## src/rtl/nsa_pkg.sv

```systemverilog
// +----------------------------------------------------------------------+
// | nsa_pkg: shared types and constants for nibble_serial_adder_ctrl     |
// | Rev 1.0                                                              |
// +----------------------------------------------------------------------+
`default_nettype none

package nsa_pkg;

  localparam int NIBBLE_W = 4;

  typedef enum logic [1:0] {
    IDLE = 2'd0,
    RUN  = 2'd1,
    DONE = 2'd2
  } nsa_state_t;

  // A single-nibble datapath still needs a one-bit index register.
  function automatic int idx_width(input int nib);
    return (nib > 1) ? $clog2(nib) : 1;
  endfunction

endpackage

`default_nettype wire

```

## src/rtl/rca4_cin.sv

```systemverilog
// +----------------------------------------------------------------------+
// | rca4_cin: 4-bit ripple-carry slice with carry-in, built from         |
// | half_adder / full_adder primitives.                  Rev 1.0         |
// +----------------------------------------------------------------------+
`default_nettype none

module half_adder (
  input  logic i_a,
  input  logic i_b,
  output logic o_s,
  output logic o_c
);
  assign o_s = i_a ^ i_b;
  assign o_c = i_a & i_b;
endmodule

module full_adder (
  input  logic i_a,
  input  logic i_b,
  input  logic i_cin,
  output logic o_s,
  output logic o_cout
);
  logic w_s0;
  logic w_c0;
  logic w_c1;

  half_adder u_ha0 (.i_a(i_a),  .i_b(i_b),   .o_s(w_s0), .o_c(w_c0));
  half_adder u_ha1 (.i_a(w_s0), .i_b(i_cin), .o_s(o_s),  .o_c(w_c1));

  assign o_cout = w_c0 | w_c1;
endmodule

module rca4_cin
  import nsa_pkg::*;
(
  input  logic [NIBBLE_W-1:0] i_a,
  input  logic [NIBBLE_W-1:0] i_b,
  input  logic                i_cin,
  output logic [NIBBLE_W-1:0] o_sum,
  output logic                o_cout
);
  logic [NIBBLE_W:0] w_c;

  assign w_c[0] = i_cin;

  generate
    for (genvar gi = 0; gi < NIBBLE_W; gi++) begin : g_bit
      full_adder u_fa (
        .i_a   (i_a[gi]),
        .i_b   (i_b[gi]),
        .i_cin (w_c[gi]),
        .o_s   (o_sum[gi]),
        .o_cout(w_c[gi+1])
      );
    end
  endgenerate

  assign o_cout = w_c[NIBBLE_W];
endmodule

`default_nettype wire

```

## src/rtl/nibble_serial_adder_ctrl.sv

```systemverilog
// +----------------------------------------------------------------------+
// | nibble_serial_adder_ctrl: WIDTH-bit add, one nibble per clock through |
// | a shared rca4_cin slice. NSA_SUB_EN adds a-b via sub.    Rev 1.0     |
// +----------------------------------------------------------------------+
`default_nettype none

module nibble_serial_adder_ctrl
  import nsa_pkg::*;
#(
  parameter int WIDTH = 16
) (
  input  logic             clk,
  input  logic             rst_n,
  input  logic             in_valid,
  output logic             in_ready,
  input  logic [WIDTH-1:0] a,
  input  logic [WIDTH-1:0] b,
`ifdef NSA_SUB_EN
  input  logic             sub,
`endif
  output logic             out_valid,
  input  logic             out_ready,
  output logic [WIDTH:0]   sum,
  output logic             busy
);

  localparam int NIB   = WIDTH / NIBBLE_W;
  localparam int IDX_W = idx_width(NIB);
  localparam logic [IDX_W-1:0] C_LAST_IDX = IDX_W'(NIB - 1);

  nsa_state_t          r_state;
  logic [WIDTH-1:0]    r_a;
  logic [WIDTH-1:0]    r_b;
  logic                r_carry;
  logic [IDX_W-1:0]    r_idx;
  logic [WIDTH:0]      r_sum;
  logic                r_in_ready;
  logic                r_out_valid;
  logic                r_busy;

  logic [NIBBLE_W-1:0] w_a_nib;
  logic [NIBBLE_W-1:0] w_b_nib;
  logic [NIBBLE_W-1:0] w_slice_sum;
  logic                w_slice_cout;

  assign w_a_nib = r_a[r_idx*NIBBLE_W +: NIBBLE_W];
  assign w_b_nib = r_b[r_idx*NIBBLE_W +: NIBBLE_W];

  rca4_cin u_slice (
    .i_a   (w_a_nib),
    .i_b   (w_b_nib),
    .i_cin (r_carry),
    .o_sum (w_slice_sum),
    .o_cout(w_slice_cout)
  );

  always_ff @(posedge clk or negedge rst_n) begin
    if (!rst_n) begin
      r_state     <= IDLE;
      r_a         <= '0;
      r_b         <= '0;
      r_carry     <= 1'b0;
      r_idx       <= '0;
      r_sum       <= '0;
      r_in_ready  <= 1'b1;
      r_out_valid <= 1'b0;
      r_busy      <= 1'b0;
    end else begin
      case (r_state)
        IDLE: begin
          if (in_valid && r_in_ready) begin
            r_a <= a;
`ifdef NSA_SUB_EN
            // Two's complement subtract: invert b and inject a carry-in.
            r_b     <= sub ? ~b : b;
            r_carry <= sub;
`else
            r_b     <= b;
            r_carry <= 1'b0;
`endif
            r_idx      <= '0;
            r_in_ready <= 1'b0;
            r_busy     <= 1'b1;
            r_state    <= RUN;
          end
        end
        RUN: begin
          r_sum[r_idx*NIBBLE_W +: NIBBLE_W] <= w_slice_sum;
          r_carry                           <= w_slice_cout;
          if (r_idx == C_LAST_IDX) begin
            r_sum[WIDTH] <= w_slice_cout;
            r_out_valid  <= 1'b1;
            r_state      <= DONE;
          end else begin
            r_idx <= r_idx + 1'b1;
          end
        end
        DONE: begin
          if (out_ready) begin
            r_out_valid <= 1'b0;
            r_busy      <= 1'b0;
            r_in_ready  <= 1'b1;
            r_state     <= IDLE;
          end
        end
        default: begin
          r_out_valid <= 1'b0;
          r_busy      <= 1'b0;
          r_in_ready  <= 1'b1;
          r_state     <= IDLE;
        end
      endcase
    end
  end

  assign in_ready  = r_in_ready;
  assign out_valid = r_out_valid;
  assign sum       = r_sum;
  assign busy      = r_busy;

endmodule

`default_nettype wire

```

## config.mk

```make
export PLATFORM = ihp-sg13g2
export DESIGN_NAME = nibble_serial_adder_ctrl
export DESIGN_NICKNAME = d
export VERILOG_FILES = /design/src/rtl/nsa_pkg.sv /design/src/rtl/rca4_cin.sv /design/src/rtl/nibble_serial_adder_ctrl.sv
export SDC_FILE = /design/constraint.sdc
export NUM_CORES = 1
export LEC_CHECK = 0
export ABC_CLOCK_PERIOD_IN_PS = 1700
export BUFFER_PORTS_ARGS = -buffer_cell sg13g2_buf_2
export CORE_UTILIZATION = 45
export CTS_CLUSTER_SIZE = 7
export DETAILED_ROUTE_END_ITERATION = 10
export GPL_TIMING_DRIVEN = 0
export PLACE_DENSITY = 0.69
export SYNTH_ARGS = -nofsm -noshare
export SYNTH_HDL_FRONTEND = slang
export SYNTH_SLANG_ARGS = --single-unit
export TNS_END_PERCENT = 50
```

## constraint.sdc

```tcl
create_clock -name clk -period 1.7 [get_ports clk]
set_input_delay 0.255 -clock clk [delete_from_list [all_inputs] [get_ports clk]]
set_output_delay 0.255 -clock clk [all_outputs]
set_load 0.1 [all_outputs]
```

==> results of run 1 <==
-- power by group --
group          switching, mW  internal, mW  total [mW]
sequential             0.213          2.65        2.86
combinational           1.46         0.995        2.45
clock                  0.383         0.720        1.10
-- kinds of logic after synthesis --
family	count (synthesis)
compound gates	21
xor+xnor	8
buf+inv	15
flops	57
mux	57
simple gates	20
-- cell usage after synthesis, drive strengths merged --
master	count	area, um^2
nor3	7	78.0
nor2	6	43.5
a21o	4	50.8
nand2	5	36.3
buf	7	134
xor2	2	29.0
a221oi	2	29.0
mux2	49	889
o21ai	8	72.6
or2	1	9.07
xnor2	6	87.1
nand3	1	9.07
a21oi	4	36.3
a22oi	3	32.5
dfrbpq	57	2790
mux4	8	305
inv	8	43.5
-- through the flow --
step / total power [mW] / hold WS [ns] / worst slack (ns)
2_1_floorplan: 4.79 / 0.279 / 0.258
3_3_place_gp: 5.25 / 0.291 / 0.325
3_5_place_dp: 5.31 / 0.296 / 0.0476
4_1_cts: 6.42 / 0.0974 / 0.0390
5_1_grt: 6.72 / 0.0844 / 0.0504
6_report: 6.42 / 0.108 / 0.167
-- layout make-up --
class                           instances  area, um^2
Sequential cell                        57        2790
Fill cell                             510        4220
Multi-Input combinational cell        106        1710
Clock inverter                          7        38.1
Inverter                                8        43.5
Timing Repair Buffer                   72         628
Clock buffer                           17         392
Buffer                                  7         134
-- repair_timing --
item                       CTS  global route
setup buffers                0             1
hold endpoints to repair     0             0
setup endpoints to repair    0             8
resized for setup            0             2
-- per-layer routing --
layer	routed length, um	GRT usage (%)	vias to the layer above
Metal5	0	0	-
Metal3	3550	9.73	10
Metal2	4240	15.0	711
Metal4	53	0	0
Metal1	-	-	891
-- state kept, by name (all words and copies together) (netlist names) --
name and flops:
r_idx 2, sum 17, r_b 16, r_state 2
r_a 16, busy 1, out_valid 1, in_ready 1
r_carry 1
-- worst min-delay path by stage --
stage          slack [ns]                  from              endpoint  cells after the start
2_1_floorplan        0.28  in_ready$_DFFE_PN1P_  in_ready$_DFFE_PN1P_                      2
3_3_place_gp         0.29      busy$_DFFE_PN0P_      busy$_DFFE_PN0P_                      2
3_5_place_dp         0.30      busy$_DFFE_PN0P_      busy$_DFFE_PN0P_                      2
4_1_cts               0.1                  b[4]    r_b[4]$_DFFE_PN0P_                      2
5_1_grt              0.08                  b[1]    r_b[1]$_DFFE_PN0P_                      2
6_report             0.11                  b[4]    r_b[4]$_DFFE_PN0P_                      2
-- critical path: cells and delay by family, from the launching register on --
kind | cells | cell delay, ns
flip-flops | 1 | 0.21
multiplexers | 2 | 0.31
buffers and inverters | 4 | 0.42
AO/OA/AOI/OAI | 3 | 0.37
XOR/XNOR | 1 | 0.11
==> results.tsv, run 1 <==
stage	metric	value	unit
logic_synthesis	synth_compound_area_share	4.73	%
cts	cts-htree-levels	4	
status	outcome	complete, but fails checks	
sta	rsz0062_at_grt	no	
sta	tns	0	ns
critical_path	crit_path_end	sum[7]$_DFFE_PN0P_	
routing	drt-vias-per-instance	5.88	
logic_synthesis	synth_comb_area_leader	multiplexers	
place	gp_congestion	0.513	
cts	clock_latency	0.33	ns
logic_synthesis	synth-seq-cells	57	
sta	hold_violations	0	
place	dp_cells	249	
critical_path	worstSetupPathType	reg -> reg	
logic_synthesis	ys_types	20	
place	io_buffer_count	55	
global_routing	antenna_found_initial	0	
pwr	peakVddDrop	9.94	mV
critical_path	rr_worst_depth	10	
sta	period_share	90.2	%
routing	dr_total_vias	1612	
layout	fin_util	57.6	%
logic_synthesis	avgSynthCellArea	26.3	um^2
critical_path	slowest_stage	dfrbpq_1	
routing	ant_nets	0	
critical_path	path_cells	buf_16, buf_16, buf_2, mux4_1, a22oi_1, a221oi_1, a21oi_1, xnor2_1, buf_2, mux2_1	
floorplanning	dieArea	18800	um^2
layout	syn_to_final_growth	22.6	%
place	postPlaceCellArea	5290	um^2
cts	cts_buffer_depth	2	
floorplanning	ioPinCount	56	
floorplanning	coreArea	9950	um^2
cts	cts_root_buf	buf_4	
critical_path	max_stage_delay	0.21	ns
routing	totalWireLength	7840	um
sta	finalClockSkew	0.00187	ns
logic_synthesis	yosysSeqAreaShare	59.7	%
routing	wl_per_cell	28.6	um
global_routing	grt.total_usage	6.03	%
layout	final_common_cell	buf_2	
floorplanning	initial_utilization	47.0	%
cts	cts_buffers	17	
sta	timing.slew.headroom	82.3	%
layout	nNetsFinal	305	
cts	holdBufCountCts	0	
logic_synthesis	netlist_instances	178	
layout	final_area	5740	um^2
logic_synthesis	synth_fp_nets	214	
sta	drv_slew	0	
floorplanning	core.rowCount	26	
routing	drc_errors	0	
floorplanning	die_x	137	um
sta	period_minus_slack	1.53	ns
cts	cts_tree	built	
critical_path	rrSetupSlack	0.17	ns
global_routing	gr-total-overflow	0	
critical_path	cp-start-kind	flip-flop	
critical_path	cp_max_fo	8	
logic_synthesis	syn-cell-area	4680	um^2
critical_path	required	1.92	ns
critical_path	startpoint	r_idx[0]$_DFFE_PN0P_	
pwr	leakagePower	304	nW
routing	drtIter0Drc	58	
floorplanning	die_y	137	um
min_path	worstHoldPathType	in -> reg	
logic_synthesis	synthSimpleGateAreaFrac	3.76	%
status	violations	fanout limit	
critical_path	r2r-start	r_idx[0]$_DFFE_PN0P_	
global_routing	grt_max_degree	17	
layout	final_cell_mix	buf_2, dfrbpq_1, mux2_1	
cts	clock_sinks	57	
logic_synthesis	synth_xor_xnor_area_share	2.48	%
floorplanning	n_tap_cell	0	
logic_synthesis	yosys_warnings	1	
global_routing	grt_pass1_wl	12100	um
critical_path	crit-reg2reg-capture	sum[7]$_DFFE_PN0P_	
global_routing	grt_pass1_vias	1786	
sta	finalSetupViolations	0	
sta	drv_fanout	1	
place	dp_hpwl	6080	um
layout	drive_gt1_share	29.2	%
sta	tightest_slew	0.445	ns
routing	dr.pass1.iters	4	
cts	cts.clk_slew.worst_paths	0.03	ns
critical_path	arrival	1.75	ns
layout	finalNonFillerCells	274	
pwr	power.density	1120	nW/um^2
logic_synthesis	synth.area.mux_share	25.5	%
layout	diodes	0	
flow_run	max_cap_violations	0	
sta	max_freq	652	MHz
critical_path	end_kind	flip-flop	
Note: power is estimated with default switching activity, not from simulation.
==> run 2: changes to the inputs <==
Settings changed: CORE_ASPECT_RATIO set to 0.9.
==> run 2 against run 1 <==
The run still ends with fanout limit unresolved. Critical path type unchanged. Wire length decreased by 0.23%. Final area shrank 0.28%. Sequential share of layout area increased by 0.14 points. Clock skew rose by 0.0016 ns. Worst hold slack better by 0.0079 ns.
==> results.tsv, run 2 (same netlist as run 1, synthesis figures left out) <==
stage	metric	value	unit
status	outcome	complete, but fails checks	
status	violations	fanout limit	
critical_path	worstSetupPathType	reg -> reg	
sta	period_minus_slack	1.59	ns
floorplanning	dieArea	18800	um^2
routing	ant_nets	0	
critical_path	end_kind	flip-flop	
routing	totalWireLength	7830	um
layout	final_cell_mix	dfrbpq_1, buf_2, mux2_1	
sta	tns	0	ns
pwr	leakagePower	315	nW
floorplanning	die_x	142	um
routing	dr.pass1.iters	4	
routing	dr_total_vias	1616	
cts	cts_setup_buffers	0	
layout	syn_to_final_growth	22.3	%
place	io_buffer_count	55	
sta	period_share	93.7	%
cts	cts_root_buf	buf_4	
min_path	worstHoldPathType	in -> reg	
floorplanning	n_tap_cell	0	
cts	cts_buffers	17	
sta	fin_hold_ws	0.116	ns
cts	holdBufCountCts	0	
sta	tightest_slew	0.357	ns
sta	hold_violations	0	
place	gp_congestion	0.499	
layout	num-fill-cells	527	
global_routing	gr-total-overflow	0	
layout	nNetsFinal	303	
critical_path	cp-start-kind	flip-flop	
cts	cts.clk_slew.worst_paths	0.03	ns
floorplanning	ioPinCount	56	
layout	diodes	0	
flow_run	max_cap_violations	0	
sta	rsz0062_at_grt	no	
floorplanning	initial_utilization	46.2	%
global_routing	grt.total_usage	6.09	%
pwr	power.density	1120	nW/um^2
cts	cts-htree-levels	4	
sta	finalSetupViolations	0	
critical_path	arrival	1.80	ns
floorplanning	die_y	132	um
sta	finalClockSkew	0.00344	ns
layout	drive_gt1_share	29.0	%
routing	routed-wl-metal4	74	um
critical_path	required	1.91	ns
floorplanning	coreArea	10100	um^2
layout	largest_reg_flops	17	
floorplanning	core.rowCount	25	
sta	drv_fanout	1	
global_routing	antenna_found_initial	0	
cts	cts_buffer_depth	2	
routing	drc_errors	0	
place	dp_hpwl	6010	um
routing	drt-vias-per-instance	5.94	
cts	clock_latency	0.33	ns
routing	metal3WireLength	3840	um
routing	wl_metal2	3920	um
global_routing	grt_pass1_wl	12200	um
sta	timing.slew.headroom	85.8	%
pwr	peakVddDrop	16.0	mV
sta	drv_slew	0	
sta	max_freq	628	MHz
cts	cts_tree	built	
global_routing	grt_pass1_vias	1850	
routing	drtIter0Drc	95	
cts	clock_sinks	57	
global_routing	grt_max_degree	17	
routing	wl_per_cell	28.8	um
critical_path	cp_max_fo	8	
## run 2: changes by cell type in the layout (fill, tap and decap cells not counted)
cell,delta
buf_1,-1
buf_2,-1
## run 2: final cells by class
cell class	instances	area [um^2]	share of cell area, %
Sequential cell	57	2790	48.8
Multi-Input combinational cell	106	1710	29.9
Timing Repair Buffer	70	611	10.7
Clock buffer	17	392	6.85
Buffer	7	134	2.35
Inverter	8	43.5	0.761
Clock inverter	7	38.1	0.666
## run 2: worst paths after layout
path	slack, ns	depth (start not counted)	endpoint	from
worst max-delay path	0.11	9	sum[3]$_DFFE_PN0P_	r_idx[0]$_DFFE_PN0P_
worst min-delay path	0.12	2	r_a[1]$_DFFE_PN0P_	a[1]
min in group asynchronous	0.26	2	r_idx[0]$_DFFE_PN0P_	rst_n
worst min register to register	0.31	1	sum[14]$_DFFE_PN0P_	sum[14]$_DFFE_PN0P_
worst max register to register	0.11	9	sum[3]$_DFFE_PN0P_	r_idx[0]$_DFFE_PN0P_
max in group asynchronous	0.88	4	r_b[0]$_DFFE_PN0P_	rst_n
## run 2: metal layers
metal | track usage [%] | part of all wire (%) | vias to the layer above
Metal5 | 0 | 0 | -
Metal1 | - | - | 884
Metal4 | 0 | 0.95 | 0
Metal3 | 10.5 | 49 | 10
Metal2 | 14.2 | 50 | 722
## run 2: report_power, final
part	switching [mW]	total, mW	internal (mW)
clock network	0.383	1.10	0.719
registers	0.213	2.86	2.65
logic	1.47	2.43	0.963
total	2.07	6.40	4.33
## run 2: worst max-delay path: stages, from the launching register on
cell and delay [ns]:
dfrbpq_1 0.21, buf_16 0.10, buf_16 0.07, buf_2 0.17
mux4_1 0.35, nor2_1 0.08, a221oi_1 0.06, a21oi_1 0.11
xnor2_1 0.19, mux2_1 0.13
## run 2: metrics by stage
stage / setup slack [ns] / util (%) / area [um^2] / power, mW / std cells
3_3_place_gp: 0.314 / 51.2 / 5180 / 5.28 / 233
5_1_grt: 0.0221 / 56.5 / 5720 / 6.70 / 272
4_1_cts: 0.0581 / 56.5 / 5720 / 6.44 / 272
2_1_floorplan: 0.258 / - / 4680 / 4.79 / 178
3_5_place_dp: 0.00197 / 52.3 / 5290 / 5.33 / 248
6_report: 0.108 / 56.5 / 5720 / 6.40 / 272
## run 2: repair_timing
action | 4_1_cts | 5_1_grt
gates resized for setup | 1 | 1
pin swaps | 0 | 0
setup endpoints to repair | 6 | 4
==> run 3: changes to the inputs <==
Settings changed: CORE_UTILIZATION 45 to 40, PLACE_DENSITY 0.69 to not set.
==> run 3 against run 2 <==
The flow still finishes with violations (fanout limit). Clock power about the same. Worst hold slack got worse by 0.0047 ns. Via count is 0.99% higher. Count of clock-buffer cells in the layout did not move. Largest cell class unchanged. Global-route usage down 0.33 points.
==> results.tsv, run 3 (same netlist as run 1, synthesis figures left out) <==
stage	metric	value	unit
sta	tightest_slew	0.449	ns
critical_path	rr_worst_depth	8	
cts	cts_buffers	17	
place	pre_cts_ws	-0.0316	ns
routing	dr.pass1.iters	4	
pwr	power.density	1120	nW/um^2
sta	drv_fanout	1	
layout	nNetsFinal	309	
sta	finalClockSkew	0.00459	ns
status	violations	fanout limit	
routing	dr_total_vias	1632	
cts	cts-htree-levels	4	
status	outcome	complete, but fails checks	
cts	clock_latency	0.33	ns
cts	clock_sinks	57	
layout	final_area	5770	um^2
cts	cts_buffer_depth	2	
pwr	peakVddDrop	10.9	mV
floorplanning	ioPinCount	56	
min_path	worstHoldPathType	in -> reg	
global_routing	antenna_found_initial	0	
sta	max_freq	636	MHz
floorplanning	core.rowCount	26	
layout	diodes	0	
place	postPlaceCellArea	5290	um^2
sta	period_share	92.5	%
sta	period_minus_slack	1.57	ns
sta	hold_violations	0	
routing	drt-vias-per-instance	5.87	
critical_path	worstSetupPathType	reg -> reg	
global_routing	grt_max_degree	17	
place	io_buffer_count	55	
global_routing	gr-total-overflow	0	
critical_path	arrival	1.78	ns
place	gp_congestion	0.498	
global_routing	grt_pass1_wl	12600	um
global_routing	grt_pass1_vias	1861	
floorplanning	initial_utilization	42.0	%
floorplanning	n_tap_cell	0	
floorplanning	die_x	149	um
layout	final_cell_mix	dfrbpq_1, buf_2, mux2_1	
layout	largest_reg_flops	17	
routing	drtIter0Drc	47	
layout	drive_gt1_share	28.4	%
min_path	whs_path_depth	2	
sta	tns	0	ns
routing	totalWireLength	8220	um
routing	wl_per_cell	29.6	um
floorplanning	coreArea	11100	um^2
routing	drc_errors	0	
cts	cts.clk_slew.worst_paths	0.03	ns
flow_run	max_cap_violations	0	
global_routing	grt.total_usage	5.76	%
floorplanning	dieArea	20500	um^2
layout	syn_to_final_growth	23.3	%
sta	drv_slew	0	
sta	rsz0062_at_grt	no	
routing	ant_nets	0	
critical_path	cp_max_fo	8	
sta	timing.slew.headroom	82.1	%
cts	cts_root_buf	buf_4	
pwr	leakagePower	378	nW
critical_path	end_kind	flip-flop	
sta	setup_ws	0.128	ns
floorplanning	die_y	138	um
place	dp_cells	248	
critical_path	cp-start-kind	flip-flop	
sta	finalSetupViolations	0	
critical_path	required	1.91	ns
sta	fin_hold_ws	0.111	ns
layout	finalNonFillerCells	278	
layout	final_common_cell	dfrbpq_1	
cts	cts_tree	built	
place	dp_hpwl	6270	um
## run 3: cell types whose count changed in the layout (fill, tap and decap cells not counted)
cell	delta
buf_1	+6
buf_2	-1
buf_4	+1
## run 3: per-layer routing
layer / wire, um / global-route usage [%] / up-vias
Metal1: - / - / 902
Metal2: 4250 / 13.3 / 714
Metal3: 3910 / 10.0 / 14
Metal4: 55 / 0 / 2
Metal5: 5 / 0 / -
## run 3: worst paths after layout
| kind | startpoint | to | slack [ns] |
|---|---|---|---|
| max reg2reg | r_idx[1]$_DFFE_PN0P_ | sum[7]$_DFFE_PN0P_ | 0.13 |
| min reg2reg | busy$_DFFE_PN0P_ | busy$_DFFE_PN0P_ | 0.31 |
| max | r_idx[1]$_DFFE_PN0P_ | sum[7]$_DFFE_PN0P_ | 0.13 |
| max in group asynchronous | rst_n | r_a[1]$_DFFE_PN0P_ | 0.89 |
| min | b[8] | r_b[8]$_DFFE_PN0P_ | 0.11 |
| min in group asynchronous | rst_n | sum[4]$_DFFE_PN0P_ | 0.42 |
## run 3: area by class of cell
type | count | area (um^2)
Inverter | 8 | 43.5
Timing Repair Buffer | 76 | 660
Fill cell | 593 | 5370
Clock inverter | 7 | 38.1
Clock buffer | 17 | 392
Multi-Input combinational cell | 106 | 1710
Buffer | 7 | 134
Sequential cell | 57 | 2790
## run 3: worst max-delay path: stages (launching register included)
cell	delay (ns)
dfrbpq_1	0.27
buf_4	0.15
buf_2	0.15
mux4_1	0.19
a22oi_1	0.08
a221oi_1	0.22
a21oi_1	0.09
xnor2_1	0.17
mux2_1	0.14
## run 3: power breakdown
group          switching, mW  internal, mW
Combinational           1.48          1.00
Sequential             0.213          2.65
Clock                  0.384         0.720
## run 3: what timing repair did
item                                   4_1_cts  5_1_grt
endpoints found under the hold margin        0        0
gates resized for setup                      1        2
hold buffers                                 0        0
setup endpoints to repair                    8        9
pin swaps                                    0        2
setup buffers                                0        6
## run 3: stage by stage
| stage | total power [mW] | util, % |
|---|---|---|
| after floorplan | 4.79 | - |
| after global placement | 5.27 | 46.5 |
| after detailed placement | 5.33 | 47.5 |
| after CTS | 6.45 | 51.4 |
| after global routing | 6.77 | 51.8 |
| final | 6.45 | 51.8 |
